File: config.mk
export PLATFORM = ihp-sg13g2
export DESIGN_NAME = regfile_write_arbiter
export DESIGN_NICKNAME = d
export VERILOG_FILES = /design/src/rtl/regfile_write_arbiter.sv
export SDC_FILE = /design/constraint.sdc
export NUM_CORES = 1
export LEC_CHECK = 0
export BUFFER_PORTS_ARGS = -buffer_cell sg13g2_buf_4
export CAP_MARGIN = 20
export CORE_MARGIN = 24
export CORE_UTILIZATION = 31
export DETAILED_ROUTE_END_ITERATION = 8
export GPL_TIMING_DRIVEN = 1
export PLACE_DENSITY_LB_ADDON = 0.2
export SETUP_SLACK_MARGIN = 0.05
export SLEW_MARGIN = 20
export SYNTH_ARGS = -nofsm -noshare
export SYNTH_HDL_FRONTEND = slang
export SYNTH_SLANG_ARGS = --single-unit
File: constraint.sdc
create_clock -name clk -period 1.5 [get_ports clk]
set_clock_uncertainty 0.2 [all_clocks]
set_input_delay 0.075 -clock clk [delete_from_list [all_inputs] [get_ports clk]]
set_output_delay 0.075 -clock clk [all_outputs]
set_load 0.02 [all_outputs]
File: src/rtl/regfile_write_arbiter.sv
// rtl/regfile_write_arbiter.sv - register-file write port arbiter between WB and MDU with pending-write FIFO and RAW hazard flags
module regfile_write_arbiter #(
  parameter int DEPTH    = 2,
  parameter int MAX_WAIT = 4
) (
  input  logic        clk,
  input  logic        reset,
  input  logic        wb_valid,
  input  logic [4:0]  wb_reg,
  input  logic [31:0] wb_data,
  input  logic        mdu_valid,
  input  logic [4:0]  mdu_reg,
  input  logic [31:0] mdu_data,
  output logic        mdu_ready,
  output logic        pipe_stall,
  output logic        RegWrite,
  output logic [4:0]  WriteRegister,
  output logic [31:0] WriteData,
  input  logic [4:0]  ReadRegister1,
  input  logic [4:0]  ReadRegister2,
  output logic        hazard1,
  output logic        hazard2
);

  localparam int PTR_W = (DEPTH > 1) ? $clog2(DEPTH) : 1;
  localparam int CNT_W = $clog2(DEPTH) + 1;
  localparam int ST_W  = $clog2(MAX_WAIT + 1);

  logic [4:0]       fifo_reg  [DEPTH];
  logic [31:0]      fifo_data [DEPTH];
  logic [DEPTH-1:0] fifo_valid;
  logic [PTR_W-1:0] head;
  logic [PTR_W-1:0] tail;
  logic [CNT_W-1:0] count;
  logic [ST_W-1:0]  starve;

  logic fifo_empty;
  logic fifo_full;
  logic grant_head;
  logic grant_wb;
  logic grant_mdu;
  logic enqueue;
  logic fifo_hit1;
  logic fifo_hit2;

  assign fifo_empty = (count == '0);
  assign fifo_full  = (count == CNT_W'(DEPTH));
  assign mdu_ready  = !fifo_full;
  // Stall is derived from registered state only, so it never depends on this cycle's requests.
  assign pipe_stall = (starve == ST_W'(MAX_WAIT));

  // Fixed-priority grant: forced drain, then WB, then queued MDU, then MDU bypass.
  always_comb begin
    grant_head = !fifo_empty && (pipe_stall || !wb_valid);
    grant_wb   = !pipe_stall && wb_valid;
    grant_mdu  = !pipe_stall && !wb_valid && fifo_empty && mdu_valid;
    // r0 writes are consumed without occupying a slot.
    enqueue    = mdu_valid && mdu_ready && !grant_mdu && (mdu_reg != 5'd0);
  end

  // RAW check of both read ports against valid queued writes.
  always_comb begin
    fifo_hit1 = 1'b0;
    fifo_hit2 = 1'b0;
    for (int i = 0; i < DEPTH; i++) begin
      if (fifo_valid[i] && (fifo_reg[i] == ReadRegister1)) fifo_hit1 = 1'b1;
      if (fifo_valid[i] && (fifo_reg[i] == ReadRegister2)) fifo_hit2 = 1'b1;
    end
  end

  assign hazard1 = (ReadRegister1 != 5'd0) &&
                   (fifo_hit1 || (RegWrite && (WriteRegister == ReadRegister1)));
  assign hazard2 = (ReadRegister2 != 5'd0) &&
                   (fifo_hit2 || (RegWrite && (WriteRegister == ReadRegister2)));

  // Register the granted write onto the register-file port.
  always_ff @(posedge clk or posedge reset) begin
    if (reset) begin
      RegWrite      <= 1'b0;
      WriteRegister <= 5'd0;
      WriteData     <= 32'd0;
    end else begin
      RegWrite <= 1'b0;
      if (grant_head) begin
        // A squashed head is popped silently.
        RegWrite      <= fifo_valid[head];
        WriteRegister <= fifo_reg[head];
        WriteData     <= fifo_data[head];
      end else if (grant_wb) begin
        RegWrite      <= (wb_reg != 5'd0);
        WriteRegister <= wb_reg;
        WriteData     <= wb_data;
      end else if (grant_mdu) begin
        RegWrite      <= (mdu_reg != 5'd0);
        WriteRegister <= mdu_reg;
        WriteData     <= mdu_data;
      end
    end
  end

  // Queue payload storage; validity is tracked separately so it needs no reset.
  always_ff @(posedge clk) begin
    if (enqueue) begin
      fifo_reg[tail]  <= mdu_reg;
      fifo_data[tail] <= mdu_data;
    end
  end

  // Queue control: WAW squash, pop on head grant, push at tail.
  always_ff @(posedge clk or posedge reset) begin
    if (reset) begin
      fifo_valid <= '0;
      head       <= '0;
      tail       <= '0;
      count      <= '0;
    end else begin
      if (grant_wb && (wb_reg != 5'd0)) begin
        for (int i = 0; i < DEPTH; i++) begin
          if (fifo_reg[i] == wb_reg) fifo_valid[i] <= 1'b0;
        end
      end
      if (grant_head) begin
        fifo_valid[head] <= 1'b0;
        head             <= head + PTR_W'(1);
      end
      if (enqueue) begin
        fifo_valid[tail] <= 1'b1;
        tail             <= tail + PTR_W'(1);
      end
      if (enqueue && !grant_head) begin
        count <= count + CNT_W'(1);
      end else if (!enqueue && grant_head) begin
        count <= count - CNT_W'(1);
      end
    end
  end

  // Starvation counter: counts WB wins over a waiting queue, saturating at MAX_WAIT.
  always_ff @(posedge clk or posedge reset) begin
    if (reset) begin
      starve <= '0;
    end else if (fifo_empty || grant_head) begin
      starve <= '0;
    end else if (grant_wb && (starve != ST_W'(MAX_WAIT))) begin
      starve <= starve + ST_W'(1);
    end
  end

endmodule

File: ihp-sg13g2_excerpts/config.mk
# Some lines of ihp-sg13g2/config.mk
# A value set with ?= is a default, which the design's own settings replace.
export DONT_USE_CELLS += \
sg13g2_lgcp_1 \
sg13g2_sighold \
sg13g2_slgcp_1 \
sg13g2_dfrbp_2
export MIN_ROUTING_LAYER    ?= Metal2
export MAX_ROUTING_LAYER    ?= Metal5
File: ihp-sg13g2_excerpts/tech.lef
# Some lines of ihp-sg13g2/lef/sg13g2_tech.lef
LAYER Metal2
  TYPE ROUTING ;
  DIRECTION VERTICAL ;
  PITCH 0.48 ;
  WIDTH 0.20 ;
END Metal2
LAYER Metal3
  TYPE ROUTING ;
  DIRECTION HORIZONTAL ;
  PITCH 0.42 ;
  WIDTH 0.20 ;
END Metal3
LAYER Metal4
  TYPE ROUTING ;
  DIRECTION VERTICAL ;
  PITCH 0.48 ;
  WIDTH 0.20 ;
END Metal4
LAYER Metal5
  TYPE ROUTING ;
  DIRECTION HORIZONTAL ;
  PITCH 0.42 ;
  WIDTH 0.20 ;
END Metal5
# Some lines of ihp-sg13g2/lef/sg13g2_stdcell.lef
SITE CoreSite
  CLASS CORE ;
  SIZE 0.48 BY 3.78 ;
END CoreSite
File: ihp-sg13g2_excerpts/setRC.tcl
# Some lines of ihp-sg13g2/setRC.tcl
# Resistance in kohm and capacitance in pF, per um of wire. Final timing uses extracted values instead.
set_layer_rc -layer Metal2 -resistance 2.53519E-03 -capacitance 1.69121E-04
set_layer_rc -layer Metal3 -resistance 1.54329E-03 -capacitance 1.82832E-04
set_layer_rc -layer Metal4 -resistance 6.31424E-04 -capacitance 1.66454E-04
set_layer_rc -layer Metal5 -resistance 6.84051E-04 -capacitance 8.57431E-05
set_wire_rc -signal -resistance 2.07259E-03 -capacitance 1.73072E-04
set_wire_rc -clock -resistance 2.48603E-03 -capacitance 1.44812E-04
File: ihp-sg13g2_excerpts/cells.lib
/* Excerpt of the cell library that the flow read, with its values unchanged. It holds, for a
   selection of cell families, the type with the most total area after synthesis of run 1. Some
   cells of the worst setup path after layout of run 1 are included. Some of that path's arcs have
   their delay table, with only the index points near the path's slews and loads. Where several
   tables fit an arc's edges, the slowest sets its delay; tables that set no delay on this path are
   left out. Other cells, attributes and tables are omitted. */
/* ihp-sg13g2/lib/sg13g2_stdcell_typ_1p20V_25C.lib */
library (sg13g2_stdcell_typ_1p20V_25C) {
  delay_model : table_lookup;
  capacitive_load_unit (1,pf);
  leakage_power_unit : "1pW";
  time_unit : "1ns";
  voltage_unit : "1V";
  input_threshold_pct_fall : 50;
  input_threshold_pct_rise : 50;
  nom_temperature : 25;
  nom_voltage : 1.2;
  output_threshold_pct_fall : 50;
  output_threshold_pct_rise : 50;
  slew_lower_threshold_pct_fall : 20;
  slew_lower_threshold_pct_rise : 20;
  slew_upper_threshold_pct_fall : 80;
  slew_upper_threshold_pct_rise : 80;
  operating_conditions (sg13g2_stdcell_typ_1p20V_25C) {
    process : 1;
    temperature : 25;
    voltage : 1.2;
  }
  lu_table_template (TIMING_DELAY_7x7ds1) {
    variable_1 : input_net_transition;
    variable_2 : total_output_net_capacitance;
  }
  cell (sg13g2_a22oi_1) {
    area : 10.8486;
    cell_leakage_power : 138.865;
    pin (Y) {
      direction : "output";
      function : "!((A1*A2)+(B1*B2))";
      timing () {
        related_pin : "A2";
        timing_sense : negative_unate;
        timing_type : combinational;
        when : "(A1 * B1)";
        cell_rise (TIMING_DELAY_7x7ds1) {
          index_1 ("0.0186, 0.0966");
          index_2 ("0.001, 0.0234, 0.039");
          values ( \
            "0.0613914, 0.19217, 0.281642", \
            "0.0914372, 0.225951, 0.315976" \
          );
        }
      }
    }
    pin (A1) {
      direction : "input";
      capacitance : 0.00310361;
    }
    pin (A2) {
      direction : "input";
      capacitance : 0.00309569;
    }
    pin (B1) {
      direction : "input";
      capacitance : 0.00303787;
    }
    pin (B2) {
      direction : "input";
      capacitance : 0.00301539;
    }
  }
  cell (sg13g2_buf_4) {
    area : 14.5152;
    pin (X) {
      direction : "output";
      function : "A";
      timing () {
        related_pin : "A";
        timing_sense : positive_unate;
        timing_type : combinational;
        cell_rise (TIMING_DELAY_7x7ds1) {
          index_1 ("0.0186, 0.0966");
          index_2 ("0.001, 0.0936");
          values ( \
            "0.0708627, 0.146472", \
            "0.112562, 0.189354" \
          );
        }
      }
    }
    pin (A) {
      direction : "input";
      capacitance : 0.00370215;
    }
  }
  cell (sg13g2_dfrbpq_1) {
    area : 48.9888;
    cell_leakage_power : 510.516;
    pin (Q) {
      direction : "output";
      function : "IQ";
    }
    pin (CLK) {
      direction : "input";
      capacitance : 0.00276968;
    }
    pin (D) {
      direction : "input";
      capacitance : 0.00141962;
    }
    pin (RESET_B) {
      direction : "input";
      capacitance : 0.00508666;
    }
    ff (IQ,IQN) {
      clear : "RESET_B'";
      clocked_on : "CLK";
      next_state : "D";
    }
  }
  cell (sg13g2_dfrbpq_2) {
    area : 50.8032;
    pin (Q) {
      direction : "output";
      function : "IQ";
      timing () {
        related_pin : "CLK";
        timing_sense : non_unate;
        timing_type : rising_edge;
        cell_fall (TIMING_DELAY_7x7ds1) {
          index_1 ("0.0186, 0.0966");
          index_2 ("0.001, 0.0468");
          values ( \
            "0.166796, 0.229169", \
            "0.204373, 0.266674" \
          );
        }
      }
    }
    pin (CLK) {
      direction : "input";
      capacitance : 0.00277906;
    }
    pin (D) {
      direction : "input";
      capacitance : 0.00142328;
    }
    pin (RESET_B) {
      direction : "input";
      capacitance : 0.00513072;
    }
    ff (IQ,IQN) {
      clear : "RESET_B'";
      clocked_on : "CLK";
      next_state : "D";
    }
  }
  cell (sg13g2_mux2_1) {
    area : 18.144;
    cell_leakage_power : 246.339;
    pin (X) {
      direction : "output";
      function : "(!S*A0)+(S*A1)";
    }
    pin (A0) {
      direction : "input";
      capacitance : 0.00278055;
    }
    pin (A1) {
      direction : "input";
      capacitance : 0.00288461;
    }
    pin (S) {
      direction : "input";
      capacitance : 0.00505031;
    }
  }
  cell (sg13g2_nor4_2) {
    area : 21.7728;
    pin (Y) {
      direction : "output";
      function : "!(A+B+C+D)";
      timing () {
        related_pin : "D";
        timing_sense : negative_unate;
        timing_type : combinational;
        cell_rise (TIMING_DELAY_7x7ds1) {
          index_1 ("0.0186, 0.0966");
          index_2 ("0.001, 0.0468");
          values ( \
            "0.0622659, 0.339914", \
            "0.0865372, 0.365531" \
          );
        }
      }
    }
    pin (A) {
      direction : "input";
      capacitance : 0.00575888;
    }
    pin (B) {
      direction : "input";
      capacitance : 0.00571716;
    }
    pin (C) {
      direction : "input";
      capacitance : 0.00567206;
    }
    pin (D) {
      direction : "input";
      capacitance : 0.00553397;
    }
  }
}
; Word-level counts from Yosys, hierarchy flattened
; Memories as Yosys holds them, arrays and structs flattened.
; Cells that the tools add are included.
[word_totals]
regBits = 47
mem_bits_rw = 74
output_inout_bits = 42
wordCells = 104
memories = 2
[classes]
n_addsub = 5
magnitude_cmp = 4
n_eq_ne = 11
muxes = 30
bitwise = 3
n_reduce_logical = 41
[memory_table]
columns = memory, depth, word_bits, read_ports, rd_clocked_by_memory_dff, write_ports, line
row1 = fifo_data, 2, 32, 1, 0, 1, 30  ; logic [31:0] fifo_data [DEPTH];
row2 = fifo_reg, 2, 5, 3, 0, 1, 29  ; logic [4:0] fifo_reg [DEPTH];
[op_table]
columns = op, n
row1 = $mux W32, 3
row2 = $eq A5 B5 Y1, 8
row3 = $logic_and A1 B1 Y1, 22
row4 = $reduce_bool A5 Y1, 4
row5 = $mux W1, 15
row6 = $mux W5, 3
row7 = $mux W2, 5
row8 = $logic_not A1 Y1, 7
row9 = $mux W3, 2
row10 = $logic_or A1 B1 Y1, 4
row11 = $lt A1 B2 Y1 const B, 2
row12 = $reduce_bool A2 Y1, 2
row13 = $add A3 B1 Y3 const B, 1
row14 = $eq A3 B3 Y1 const B, 1
row15 = $ne A3 B3 Y1 const B, 1
row16 = $reduce_bool A3 Y1, 1
row17 = $add A1 B1 Y1 const B, 2
row18 = $add A2 B1 Y2 const B, 1
row19 = $and A2 B2 Y2, 1
row20 = $demux W1 S1, 2
row21 = $eq A2 B2 Y1 const B, 1
row22 = $ge A1 B1 Y1 const B, 2
row23 = $logic_not A2 Y1, 1
row24 = $not A2 Y2, 1
row25 = 2 further kinds, 2

; Longest topological paths before layout
; Gate-level depths: netlist of run 1.
[depth]
depth_word = 12
mapped_depth = 9

; Least setup slack after synthesis of run 1
; Ideal clock, no wire load.
[synth_timing]
kind = flip-flop to flip-flop
start = reg starve[2]
end = mem fifo_reg[1][3]
arrival_time_ns = 1.142
slack_ns = 0.036
stages_incl_launch_ff = 10
path_buffers = 4
period_less_slack_ns = 1.464
path_cell_list = dfrbpq_1 -> nor2b_2 -> nand2_2 -> a221oi_1 -> buf_2 -> and2_1 -> buf_4 -> buf_16 -> buf_16 -> mux2_1
[synth_between]
elab_chain_cells = 10
[synth_rtl]
columns = item, line
row1 = start: declaration, 35  ; logic [ST_W-1:0] starve;
row2 = start signal: assignment, 145  ; starve <= starve + ST_W'(1);
row3 = $eq A3 B3 Y1, 50  ; assign pipe_stall = (starve == ST_W'(MAX_WAIT));
row4 = $logic_not A1 Y1, 56  ; grant_mdu = !pipe_stall && !wb_valid && fifo_empty && mdu_valid;
row5 = $logic_and A1 B1 Y1 (3 in series), 56
row6 = $logic_not A1 Y1, 58  ; enqueue = mdu_valid && mdu_ready && !grant_mdu && (mdu_reg != 5'd0);
row7 = $logic_and A1 B1 Y1 (2 in series), 58
row8 = $mux W1, 103  ; if (enqueue) begin
row9 = $mux W1 (not written as such), 104  ; fifo_reg[tail] <= mdu_reg;
row10 = end: declaration, 29
; No other way between the ends.

; Cells and area after synthesis of run 1, for the excerpt's cell types
[synth_cell_usage]
columns = lib_cell, n, area_um2
row1 = dfrbpq_1, 121, 5927.6
row2 = mux2_1, 112, 2032.1
row3 = a22oi_1, 77, 835.3
row4 = buf_4, 4, 58.1
row5 = types not in the excerpt (28), 267, 2687.1
row6 = all cells, 581, 11540.3

; Cell delays on the worst setup path of the routed design of run 1
; With extracted wires. A load is pins plus wire; the timer also models wire resistance, so a delay can differ from the table's value at that load.
[layout_launch]
kind = flip-flop to output port
launch_clock_arrival_ns = 0.3621
[layout_arcs]
columns = lib_cell, pins, edges, wire_delay_in_ns, in_slew_ns, fanout, load_cap_pF, cell_delay_ns, t_out_ns
row1 = dfrbpq_2, CLK to Q, rise to fall, 0.0000, 0.0224, 2, 0.0175, 0.1909, 0.5530
row2 = buf_2, A to X, fall to fall, 0.0001, 0.0395, 4, 0.0252, 0.1033, 0.6565
row3 = xor2_1, A to X, fall to fall, 0.0001, 0.0506, 1, 0.0083, 0.1197, 0.7762
row4 = nor4_2, D to Y, fall to rise, 0.0001, 0.0689, 1, 0.0054, 0.1046, 0.8810
row5 = nand3_1, A to Y, rise to fall, 0.0000, 0.1101, 1, 0.0069, 0.1117, 0.9928
row6 = a22oi_1, A2 to Y, fall to rise, 0.0001, 0.0905, 1, 0.0066, 0.1223, 1.1152
row7 = buf_4, A to X, rise to rise, 0.0001, 0.0939, 1, 0.0239, 0.1299, 1.2451
[layout_capture]
arrival_time_ns = 1.2455
t_required_ns = 1.2250
slack_ns = -0.0205

==> qor.csv, run 1 <==
stage,metric,value,unit
detailed_routing,drc,0,
clock_network,clock-sinks,121,
global_routing,grt_busiest_layer,Metal2,
clock_network,root_buffer,buf_8,
status,violations,"max-fanout violations, negative setup slack",
hold_path,hold_start,wb_data[15],
logic_synthesis,synth_cell_types,32,
pwr,cellPowerDensity,961,nW/µm²
pwr,power.switching,0.00430,W
pwr,pwr-share-comb,0.334,
timing,finalMaxSlewViolations,0,
critical_path,crit_buf_inv,2,
finish,regArea,5950,µm²
timing,drv_fanout,1,
critical_path,critPathMaxFanout,4,
logic_synthesis,synthFlopType,dfrbpq_1,
clock_network,clock_latency,360,ps
placement,gp_congestion,0.555,
global_routing,grt_pass1_vias,6139,
pwr,pwr-share-clk,0.251,
logic_synthesis,syn_inst,581,
placement,port_buffers,129,
critical_path,start_kind,register,
pwr,leakage,1320,nW
timing,whs,61.4,ps
placement,dp.cells,826,
finish,largest_reg_flops,64,
logic_synthesis,synth_top_cell_by_area,dfrbpq_1,
floorplan,start_util,0.317,
critical_path,crit_arrival,1250,ps
clock_network,cts_made_buffers,49,
detailed_routing,totalWireLength,28900,µm
floorplan,ioPinCount,130,
detailed_routing,drtIter0Drc,195,
finish,final_cells,999,
critical_path,r2r_cells,9,
critical_path,crit_family,buffers and inverters,
floorplan,die_w,241,µm
global_routing,grt-ovfl-total,0,
finish,nets,1082,
critical_path,max_stage_delay,190,ps
logic_synthesis,netlist.area_leader.share,0.514,
critical_path,crit_path_end_kind,output port,
timing,setup_slack,-20.5,ps
timing,setup_violations,2,
critical_path,rrSetupSlack,50,ps
global_routing,grt_use_metal4,0,
status,status,"finished, violations left",
timing,max_freq,658,MHz
detailed_routing,routed_via_density,5.47,
logic_synthesis,yosys_register_bits,121,
finish,drive_gt1_frac,0.276,
clock_network,cts_tree,built,
critical_path,cp_slowest_cell,dfrbpq_2,
global_routing,grtUsagemetal2,0.154,
logic_synthesis,syn_area,11500,µm²
pwr,peakVddDrop,0.0118,V
clock_network,cts_htree_levels,5,
flow_run,maxCapViolCount,0,
pwr,power.total,0.0176,W
logic_synthesis,syn_area_per_cell,19.9,µm²
timing,hold_violations,0,
timing,rsz0062_at_grt,true,
detailed_routing,dr.pass1.iters,4,
detailed_routing,via_count,5465,
floorplan,num_rows,50,
floorplan,die_y,241,µm
global_routing,track_usage,0.0663,
timing,worstMarginPinSlew,270,ps
global_routing,grt_pass1_wl,44100,µm
finish,area_delta_synth_final,58.7,%
placement,hpwlAfterDp,21700,µm
pwr,p_seq_frac,0.416,
floorplan,dieArea,58100,µm²
hold_path,min_to,WriteData[15]$_DFFE_PP0P_,
detailed_routing,post_drt_wl_per_cell,28.9,µm
detailed_routing,ant_nets,0,
critical_path,cp_data_required_time,1220,ps
hold_path,hold_class,in -> reg,
pwr,swShare,0.244,
finish,nFillCells,2011,
hold_path,worstHoldPathCells,4,
global_routing,grt_antenna_before_repair,0,
logic_synthesis,yosys_warnings,1,
critical_path,crit_type,reg -> out,
critical_path,rr_endpoint,fifo_reg[0][1]$_DFFE_PP_,
placement,pre_cts_slack,-56.2,ps
clock_network,path_clk_slew,20,ps
placement,placed_cell_area,14400,µm²
pwr,p_int,0.0133,W
logic_synthesis,seq_area_frac_synth,0.514,
floorplan,num_tap_cells,0,
clock_network,cts_max_path_buffers,3,
critical_path,r2r_start,starve[2]$_DFF_PP0_,
logic_synthesis,yosysMostFrequentCell,dfrbpq_1,
timing,slew_headroom,0.892,
timing,period_minus_slack,1520,ps
global_routing,grt_use_metal3,0.115,
logic_synthesis,synth_area_leaders,"dfrbpq_1, mux2_1, a22oi_1, nand3b_1, xor2_1",
finish,antenna_cells,0,
finish,multi_input_area,4900,µm²
critical_path,crit_chain,buf_2 > xor2_1 > nor4_2 > nand3_1 > a22oi_1 > buf_4,
logic_synthesis,synth_commonest_cells,"dfrbpq_1, mux2_1, a22oi_1",
finish,design_area,18300,µm²
timing,finalCritPeriodShare,1.01,
floorplan,core,36500,µm²
global_routing,grt_max_degree,17,
[cells in the final DEF, fill, tap and decap left out, types with 4 or more instances in the layout]
cell type	instances
tiehi	74
dfrbpq_1	106
buf_8	49
a22oi_1	77
and2_1	4
xor2_1	30
mux2_1	112
dlygate4sd3_1	77
xnor2_1	15
inv_1	51
nand2_1	40
nand3_1	9
buf_16	34
buf_2	25
nor4_2	6
nor4_1	5
nand3b_1	36
buf_1	67
buf_4	136
dfrbpq_2	15
[per-layer routing]
| metal | vias to the layer above | routed length (µm) | part of all wire |
|---|---|---|---|
| Metal1 | 2908 | - | - |
| Metal2 | 2489 | 15000 | 0.52 |
| Metal4 | 0 | 367 | 0.013 |
| Metal3 | 68 | 13500 | 0.47 |
| Metal5 | - | 0 | 0 |
[cells by family (layout without fill, tap and decap cells)]
family,count (synthesis),count (layout),synth area share
DFF,121,121,0.514
AOI/OAI and AO/OA,87,87,0.0815
buffers and inverters,95,440,0.0685
muxes,112,112,0.176
other,1,74,0.000629
xor gates and xnor gates,45,45,0.0566
and+or+nand+nor,120,120,0.103
[tightest hold or removal path: stages]
cell and delay [ps]:
dlygate4sd3_1 360, buf_4 80, nand2_1 30, a22oi_1 50
[worst max-delay path by stage]
stage / from / to / slack, ps / cells past startpoint
after floorplan: starve[2]$_DFF_PP0_ / fifo_reg[1][3]$_DFFE_PP_ / 40 / 9
after global placement: starve[2]$_DFF_PP0_ / WriteData[21]$_DFFE_PP0P_ / -10 / 8
after detailed placement: count[0]$_DFFE_PP0P_ / WriteData[20]$_DFFE_PP0P_ / -60 / 8
after CTS: fifo_reg[0][1]$_DFFE_PP_ / hazard1 / -50 / 6
after global routing: fifo_reg[0][0]$_DFFE_PP_ / hazard2 / -130 / 6
final: fifo_reg[0][1]$_DFFE_PP_ / hazard2 / -20 / 6
[area by class of cell]
class,count,share of cell area
Inverter,45,0.0137
Tie cell,74,0.0293
Multi-Input combinational cell,364,0.267
Timing Repair Buffer,339,0.280
Clock inverter,7,0.00208
Clock buffer,49,0.0821
Sequential cell,121,0.325
[repair_timing]
item | CTS | global route
hold buffers | 77 | 0
setup buffers | 12 | 30
gates resized for setup | 48 | 52
setup endpoints to repair | 80 | 97
hold endpoints to repair | 137 | 0
pin swaps | 17 | 11
[power groups by stage]
stage / Sequential (W) / Combinational [W] / Clock (W)
global route: 0.00746 / 0.00633 / 0.00467
CTS: 0.00734 / 0.00539 / 0.00448
global placement: 0.00733 / 0.00489 / 0
finish: 0.00732 / 0.00588 / 0.00442
floorplan: 0.00728 / 0.00311 / 0
detailed placement: 0.00737 / 0.00497 / 0
[metrics by stage]
stage           util  TNS, ps
2_1_floorplan      -        0
3_3_place_gp   0.395    -74.8
3_5_place_dp   0.395     -622
4_1_cts        0.480     -101
5_1_grt        0.502     -611
6_report       0.502    -37.0
Note: power is estimated with default switching activity, not from simulation.
==> inputs of run 2 (changes only) <==
- ABC_AREA: not set -> 1
==> run 2 against run 1 <==
  * The run ends with max-fanout violations unresolved
  * Synthesized cell count up 27%
  * Final area down 2.4%
  * Via count up 4.9%
  * Area after synthesis up 3.1%
  * Die area up 2.5%
  * Maximum frequency up 3.8%
  * Power down 5.6%
  * Clock-buffer cell count unchanged
  * Final cell count up 13%
  * Global-route usage down 0.29 points
  * Combinational power down 17%
  * Sequential cell count unchanged
  * Largest power group unchanged
  * Highest routed layer unchanged
==> qor.csv, run 2 <==
stage,metric,value,unit,change
logic_synthesis,synth_cell_types,29,,was 32
floorplan,die_y,244,µm,was 241 µm
detailed_routing,ant_nets,0,,unchanged
pwr,power.switching,0.00412,W,was 0.00430 W
detailed_routing,post_drt_wl_per_cell,24.6,µm,was 28.9 µm
logic_synthesis,syn_area_per_cell,16.1,µm²,was 19.9 µm²
placement,hpwlAfterDp,21300,µm,was 21700 µm
clock_network,cts_tree,built,,unchanged
clock_network,cts_made_buffers,49,,unchanged
timing,period_minus_slack,1460,ps,was 1520 ps
pwr,cellPowerDensity,930,nW/µm²,was 961 nW/µm²
pwr,pwr-share-comb,0.293,,was 0.334
timing,rsz0062_at_grt,true,,unchanged
floorplan,num_rows,51,,was 50
critical_path,crit_family,simple AND/OR/NAND/NOR gates,,was buffers and inverters
finish,antenna_cells,0,,unchanged
critical_path,start_kind,register,,unchanged
clock_network,cts_max_path_buffers,3,,unchanged
logic_synthesis,yosys_warnings,1,,unchanged
critical_path,crit_buf_inv,3,,was 2
clock_network,clock-sinks,121,,unchanged
logic_synthesis,syn_area,11900,µm²,was 11500 µm²
critical_path,cp_data_required_time,1220,ps,about the same
detailed_routing,dr.pass1.iters,4,,unchanged
placement,gp_congestion,0.502,,was 0.555
floorplan,num_tap_cells,0,,unchanged
critical_path,crit_type,reg -> out,,unchanged
finish,layout_commonest_cell,nand2_1,,was buf_4
detailed_routing,drtIter0Drc,177,,was 195
timing,hold_violations,0,,unchanged
pwr,p_seq_frac,0.441,,was 0.416
timing,max_freq,683,MHz,was 658 MHz
critical_path,cp_slowest_cell,dfrbpq_2,,unchanged
global_routing,track_usage,0.0634,,was 0.0663
global_routing,grt_antenna_before_repair,0,,unchanged
critical_path,crit_arrival,1190,ps,was 1250 ps
placement,port_buffers,129,,unchanged
timing,finalMaxSlewViolations,0,,unchanged
hold_path,hold_class,reg -> reg,,was in -> reg
logic_synthesis,synth_area_leaders,"dfrbpq_1, nand2_1, mux2_1, nor2_1, nand3_1",,"was dfrbpq_1, mux2_1, a22oi_1, nand3b_1, xor2_1"
detailed_routing,via_count,5733,,was 5465
timing,whs,68.4,ps,was 61.4 ps
finish,drive_gt1_frac,0.241,,was 0.276
finish,final_cell_mix,"nand2_1, buf_4, nor2_1",,"was buf_4, mux2_1, dfrbpq_1"
pwr,p_int,0.0125,W,was 0.0133 W
global_routing,grt-ovfl-total,0,,unchanged
logic_synthesis,seq_area_frac_synth,0.498,,was 0.514
detailed_routing,totalWireLength,27900,µm,was 28900 µm
finish,largest_reg_flops,64,,unchanged
floorplan,core,37800,µm²,was 36500 µm²
timing,slew_headroom,0.895,,was 0.892
clock_network,clock_latency,370,ps,was 360 ps
placement,placed_cell_area,14600,µm²,was 14400 µm²
critical_path,crit_top_cell,nor2b_1,,
timing,setup_violations,0,,was 2
logic_synthesis,yosysMostFrequentCell,nand2_1,,was dfrbpq_1
global_routing,grt_pass1_wl,42800,µm,was 44100 µm
critical_path,crit_chain,inv_4 > buf_8 > nor2_2 > nor4_2 > nand2_1 > nand2_2 > nor2b_1 > nor2b_1 > buf_4,,was buf_2 > xor2_1 > nor4_2 > nand3_1 > a22oi_1 > buf_4
global_routing,grt_max_degree,17,,unchanged
flow_run,maxCapViolCount,0,,unchanged
critical_path,critPathMaxFanout,3,,was 4
detailed_routing,drc,0,,unchanged
finish,design_area,17900,µm²,was 18300 µm²
clock_network,cts_htree_levels,5,,unchanged
finish,nets,1216,,was 1082
detailed_routing,routed_via_density,5.06,,was 5.47
finish,final_cells,1133,,was 999
clock_network,path_clk_slew,30,ps,was 20 ps
global_routing,grt_pass1_vias,6281,,was 6139
critical_path,max_stage_delay,200,ps,was 190 ps
logic_synthesis,netlist.area_leader.share,0.498,,was 0.514
floorplan,die_w,244,µm,was 241 µm
clock_network,root_buffer,buf_8,,unchanged
placement,dp.cells,971,,was 826
status,violations,max-fanout violations,,"was max-fanout violations, negative setup slack"
status,status,"finished, violations left",,unchanged
floorplan,ioPinCount,130,,unchanged
logic_synthesis,synth_top_cell_by_area,dfrbpq_1,,unchanged
pwr,swShare,0.248,,was 0.244
floorplan,start_util,0.315,,was 0.317
pwr,peakVddDrop,0.0286,V,was 0.0118 V
logic_synthesis,yosys_register_bits,121,,unchanged
pwr,leakage,1390,nW,was 1320 nW
logic_synthesis,synth_commonest_cells,"nand2_1, nor2_1, dfrbpq_1",,"was dfrbpq_1, mux2_1, a22oi_1"
timing,tns,0,ps,was -37.0 ps
logic_synthesis,syn_inst,737,,was 581
timing,drv_fanout,1,,unchanged
logic_synthesis,synthFlopType,dfrbpq_1,,unchanged
timing,finalCritPeriodShare,0.976,,was 1.01
floorplan,dieArea,59500,µm²,was 58100 µm²
pwr,pwr-share-clk,0.266,,was 0.251
finish,area_delta_synth_final,50.2,%,was 58.7%
critical_path,crit_path_end_kind,output port,,unchanged
finish,post-route-util,0.474,,was 0.502
timing,worstMarginPinSlew,264,ps,was 270 ps
run 2: repair_timing:
item                       CTS  global route
setup endpoints to repair   36            93
setup buffers               11            19
hold endpoints to repair   125             0
hold buffers                77             0
pin swaps                    5            12
gates resized for setup     27            26
run 2: worst register-to-register path, stage by stage (launching register included):
cell and delay (ps):
dfrbpq_1 180, nor2_2 80, nand2_2 70, inv_2 40
nor2_2 50, inv_2 50, nand2_2 80, nor2_2 110
buf_8 120, buf_1 120, mux2_1 170
run 2: layout make-up:
type                       instances  area [µm²]
timing repair buffer             305        4380
tie                               74         537
multi-input combinational        546        5280
sequential                       121        5960
clock buffer                      49        1500
clock inverter                     7        38.1
inverter                          31         189
fill                            2231       19900
run 2: path summary, 6_finish.rpt:
path	startpoint	endpoint	slack [ps]	depth (start not counted)
worst max-delay path	fifo_reg[1][2]$_DFFE_PP_	hazard2	40	9
worst min-delay path	starve[0]$_DFF_PP0_	starve[0]$_DFF_PP0_	70	1
worst max register to register	starve[1]$_DFF_PP0_	fifo_data[0][27]$_DFFE_PP_	110	10
worst min register to register	starve[0]$_DFF_PP0_	starve[0]$_DFF_PP0_	70	1
max in group asynchronous	reset	WriteData[28]$_DFFE_PP0P_	540	5
min in group asynchronous	reset	WriteData[5]$_DFFE_PP0P_	130	3
run 2: kinds of logic (layout without fill, tap and decap cells):
kind of cell	count (synthesis)	in the layout	share of synthesized area
AO/OA/AOI/OAI	42	42	0.0332
XOR/XNOR	31	31	0.0378
buffers and inverters	69	392	0.0639
flip-flops	121	121	0.498
multiplexers	65	65	0.0991
other	1	74	0.000610
AND/OR/NAND/NOR	408	408	0.267
run 2: stage by stage:
stage	worst slack, ps	total power [W]
after detailed placement	38.7	0.0118
after global routing	-66.3	0.0175
after global placement	65.9	0.0118
after CTS	14.2	0.0166
final	35.6	0.0166
after floorplan	168	0.0100
run 2: per-layer routing:
layer   part of all wire  wire (µm)  global-route usage  vias up
Metal5                 0          0                   0        -
Metal4            0.0055        153                   0        0
Metal3              0.46      12900               0.109       34
Metal2              0.53      14800               0.149     2522
Metal1                 -          -                   -     3177
run 2: power groups by stage:
stage,logic [W],clock network (W),registers (W)
2_1_floorplan,0.00270,0,0.00734
3_3_place_gp,0.00442,0,0.00734
3_5_place_dp,0.00445,0,0.00735
4_1_cts,0.00476,0.00448,0.00734
5_1_grt,0.00536,0.00467,0.00748
6_report,0.00488,0.00443,0.00733
==> inputs of run 3 (changes only) <==
- CORE_MARGIN: 24 -> not set
==> run 3 against run 2 <==
  * Global-route usage is 0.56 points higher
  * Sequential cell count unchanged
  * Sequential power about the same
  * Register-to-register slack barely moved
  * Clock power barely moved
  * Via count is 0.54% higher
  * Worst setup slack better by 13 ps
  * Combinational power grew 3%
  * Non-clock buffer count increased by 7
  * Final area increased by 0.93%
  * Hold slack worse by 7.0 ps
  * The run still ends with max-fanout violations unresolved
  * Power is 1.1% higher
==> qor.csv, run 3 (synthesis results as in run 2) <==
stage,metric,value,unit,change
status,status,"finished, violations left",,unchanged
status,violations,max-fanout violations,,unchanged
timing,rsz0062_at_grt,true,,unchanged
pwr,cellPowerDensity,932,nW/µm²,was 930 nW/µm²
finish,final_cell_mix,"nand2_1, buf_4, nor2_1",,unchanged
hold_path,hold_start,starve[0]$_DFF_PP0_,,unchanged
hold_path,min_to,starve[0]$_DFF_PP0_,,unchanged
finish,layout_commonest_cell,nand2_1,,unchanged
clock_network,cts_max_path_buffers,3,,unchanged
placement,hpwlAfterDp,20600,µm,was 21300 µm
finish,antenna_cells,0,,unchanged
detailed_routing,routed_via_density,5.06,,about the same
pwr,peakVddDrop,0.0163,V,was 0.0286 V
pwr,leakage,1390,nW,about the same
pwr,pwr-share-comb,0.300,,was 0.293
timing,drv_fanout,1,,unchanged
critical_path,crit_arrival,1180,ps,was 1190 ps
floorplan,die_w,231,µm,was 244 µm
placement,gp_congestion,0.513,,was 0.502
critical_path,r2r_cells,8,,was 10
floorplan,start_util,0.316,,was 0.315
critical_path,cp_data_required_time,1220,ps,about the same
critical_path,rrSetupSlack,120,ps,was 110 ps
finish,design_area,18000,µm²,was 17900 µm²
finish,drive_gt1_frac,0.246,,was 0.241
finish,largest_reg_flops,64,,unchanged
floorplan,num_tap_cells,0,,unchanged
hold_path,hold_class,reg -> reg,,unchanged
critical_path,critPathMaxFanout,3,,unchanged
finish,nets,1223,,was 1216
global_routing,grt_max_degree,17,,unchanged
critical_path,crit_path_end_kind,output port,,unchanged
detailed_routing,post_drt_wl_per_cell,24.3,µm,was 24.6 µm
timing,hold_violations,0,,unchanged
clock_network,path_clk_slew,20,ps,was 30 ps
critical_path,crit_type,reg -> out,,unchanged
detailed_routing,ant_nets,0,,unchanged
clock_network,cts_made_buffers,49,,unchanged
timing,max_freq,689,MHz,was 683 MHz
timing,period_minus_slack,1450,ps,was 1460 ps
clock_network,cts_htree_levels,5,,unchanged
timing,worstMarginPinSlew,331,ps,was 264 ps
placement,port_buffers,129,,unchanged
hold_path,worstHoldPathCells,1,,unchanged
critical_path,start_kind,register,,unchanged
floorplan,core,37700,µm²,was 37800 µm²
timing,finalMaxSlewViolations,0,,unchanged
detailed_routing,drtIter0Drc,164,,was 177
placement,placed_cell_area,14700,µm²,was 14600 µm²
clock_network,clock_latency,370,ps,about the same
clock_network,clock-sinks,121,,unchanged
flow_run,maxCapViolCount,0,,unchanged
pwr,power.switching,0.00417,W,was 0.00412 W
pwr,pwr-share-clk,0.264,,was 0.266
clock_network,root_buffer,buf_8,,unchanged
timing,finalCritPeriodShare,0.967,,was 0.976
critical_path,r2r_start,count[0]$_DFFE_PP0P_,,was starve[1]$_DFF_PP0_
placement,pre_cts_slack,24.8,ps,was 38.7 ps
floorplan,die_y,231,µm,was 244 µm
global_routing,grt_pass1_vias,6228,,was 6281
global_routing,track_usage,0.0690,,was 0.0634
critical_path,rr_endpoint,fifo_data[0][22]$_DFFE_PP_,,was fifo_data[0][27]$_DFFE_PP_
pwr,p_int,0.0126,W,was 0.0125 W
clock_network,cts_tree,built,,unchanged
timing,setup_violations,0,,unchanged
global_routing,grt_antenna_before_repair,0,,unchanged
detailed_routing,totalWireLength,27700,µm,was 27900 µm
floorplan,ioPinCount,130,,unchanged
global_routing,grt-ovfl-total,0,,unchanged
floorplan,num_rows,51,,unchanged
detailed_routing,drc,0,,unchanged
global_routing,grt_pass1_wl,42400,µm,was 42800 µm
finish,area_delta_synth_final,51.6,%,was 50.2%
timing,slew_headroom,0.868,,was 0.895
floorplan,dieArea,53300,µm²,was 59500 µm²
timing,whs,61.4,ps,was 68.4 ps
detailed_routing,via_count,5764,,was 5733
pwr,swShare,0.248,,about the same
timing,setup_slack,48.8,ps,was 35.6 ps
pwr,p_seq_frac,0.437,,was 0.441
detailed_routing,dr.pass1.iters,4,,unchanged
-- run 3: cell count changes in the layout (fill, tap and decap cells not counted), moves of 2 or more --
| cell | before | now |
|---|---|---|
| dfrbpq_1 | 105 | 102 |
| nor3_1 | 8 | 10 |
| buf_8 | 55 | 61 |
| buf_16 | 18 | 20 |
| buf_2 | 15 | 20 |
| buf_4 | 138 | 132 |
| nor3_2 | 2 | 0 |
| dfrbpq_2 | 16 | 19 |
| nor2_1 | 125 | 127 |
| nor2_2 | 7 | 5 |
-- run 3: worst max-delay path, stage by stage (launching register included) --
cell and delay [ps]:
dfrbpq_2 190, buf_1 110, a22oi_1 100, nand4_1 100, nor2_1 90, nor2_1 50, nor2b_1 70, buf_4 110
-- run 3: final cells by class --
class | count | area, µm²
sequential | 121 | 5960
clock buffer | 49 | 1500
fill | 2204 | 19600
multi-input combinational | 546 | 5250
inverter | 31 | 191
tie | 74 | 537
timing repair buffer | 312 | 4560
clock inverter | 7 | 38.1
-- run 3: timing repair --
item,CTS,global route
setup buffers,10,20
resized for setup,23,40
endpoints found under the setup margin,47,107
pin swaps,1,11
hold buffers,76,0
endpoints found under the hold margin,120,0
gates cloned,0,0
-- run 3: layer usage --
layer | up-vias | part of all wire | track usage | wire length (µm)
Metal2 | 2521 | 0.56 | 0.173 | 15600
Metal3 | 49 | 0.43 | 0.110 | 11900
Metal5 | - | 0 | 0 | 0
Metal4 | 0 | 0.0060 | 0 | 166
Metal1 | 3194 | - | - | -
-- run 3: worst max-delay path by stage --
| stage | slack (ps) | startpoint | end | depth (start not counted) |
|---|---|---|---|---|
| floorplan | 170 | starve[0]$_DFF_PP0_ | fifo_reg[0][0]$_DFFE_PP_ | 10 |
| global placement | 40 | starve[0]$_DFF_PP0_ | WriteData[11]$_DFFE_PP0P_ | 11 |
| detailed placement | 20 | count[0]$_DFFE_PP0P_ | fifo_data[0][13]$_DFFE_PP_ | 8 |
| CTS | 20 | WriteRegister[4]$_DFFE_PP0P_ | hazard2 | 6 |
| global route | -110 | fifo_reg[1][2]$_DFFE_PP_ | hazard2 | 9 |
| finish | 50 | fifo_reg[1][2]$_DFFE_PP_ | hazard1 | 7 |
-- run 3: power by group through the flow --
| stage | clock network, W | registers, W | logic (W) |
|---|---|---|---|
| 2_1_floorplan | 0 | 0.00734 | 0.00270 |
| 3_3_place_gp | 0 | 0.00737 | 0.00444 |
| 3_5_place_dp | 0 | 0.00736 | 0.00448 |
| 4_1_cts | 0.00447 | 0.00736 | 0.00476 |
| 5_1_grt | 0.00465 | 0.00748 | 0.00553 |
| 6_report | 0.00443 | 0.00734 | 0.00505 |
-- run 3: stage by stage --
step,total power [W],cells,setup TNS [ps],util
floorplan,0.0100,810,0,-
global placement,0.0118,978,0,0.389
detailed placement,0.0118,978,0,0.389
CTS,0.0166,1120,0,0.467
global route,0.0177,1140,-178,0.479
finish,0.0168,1140,0,0.479
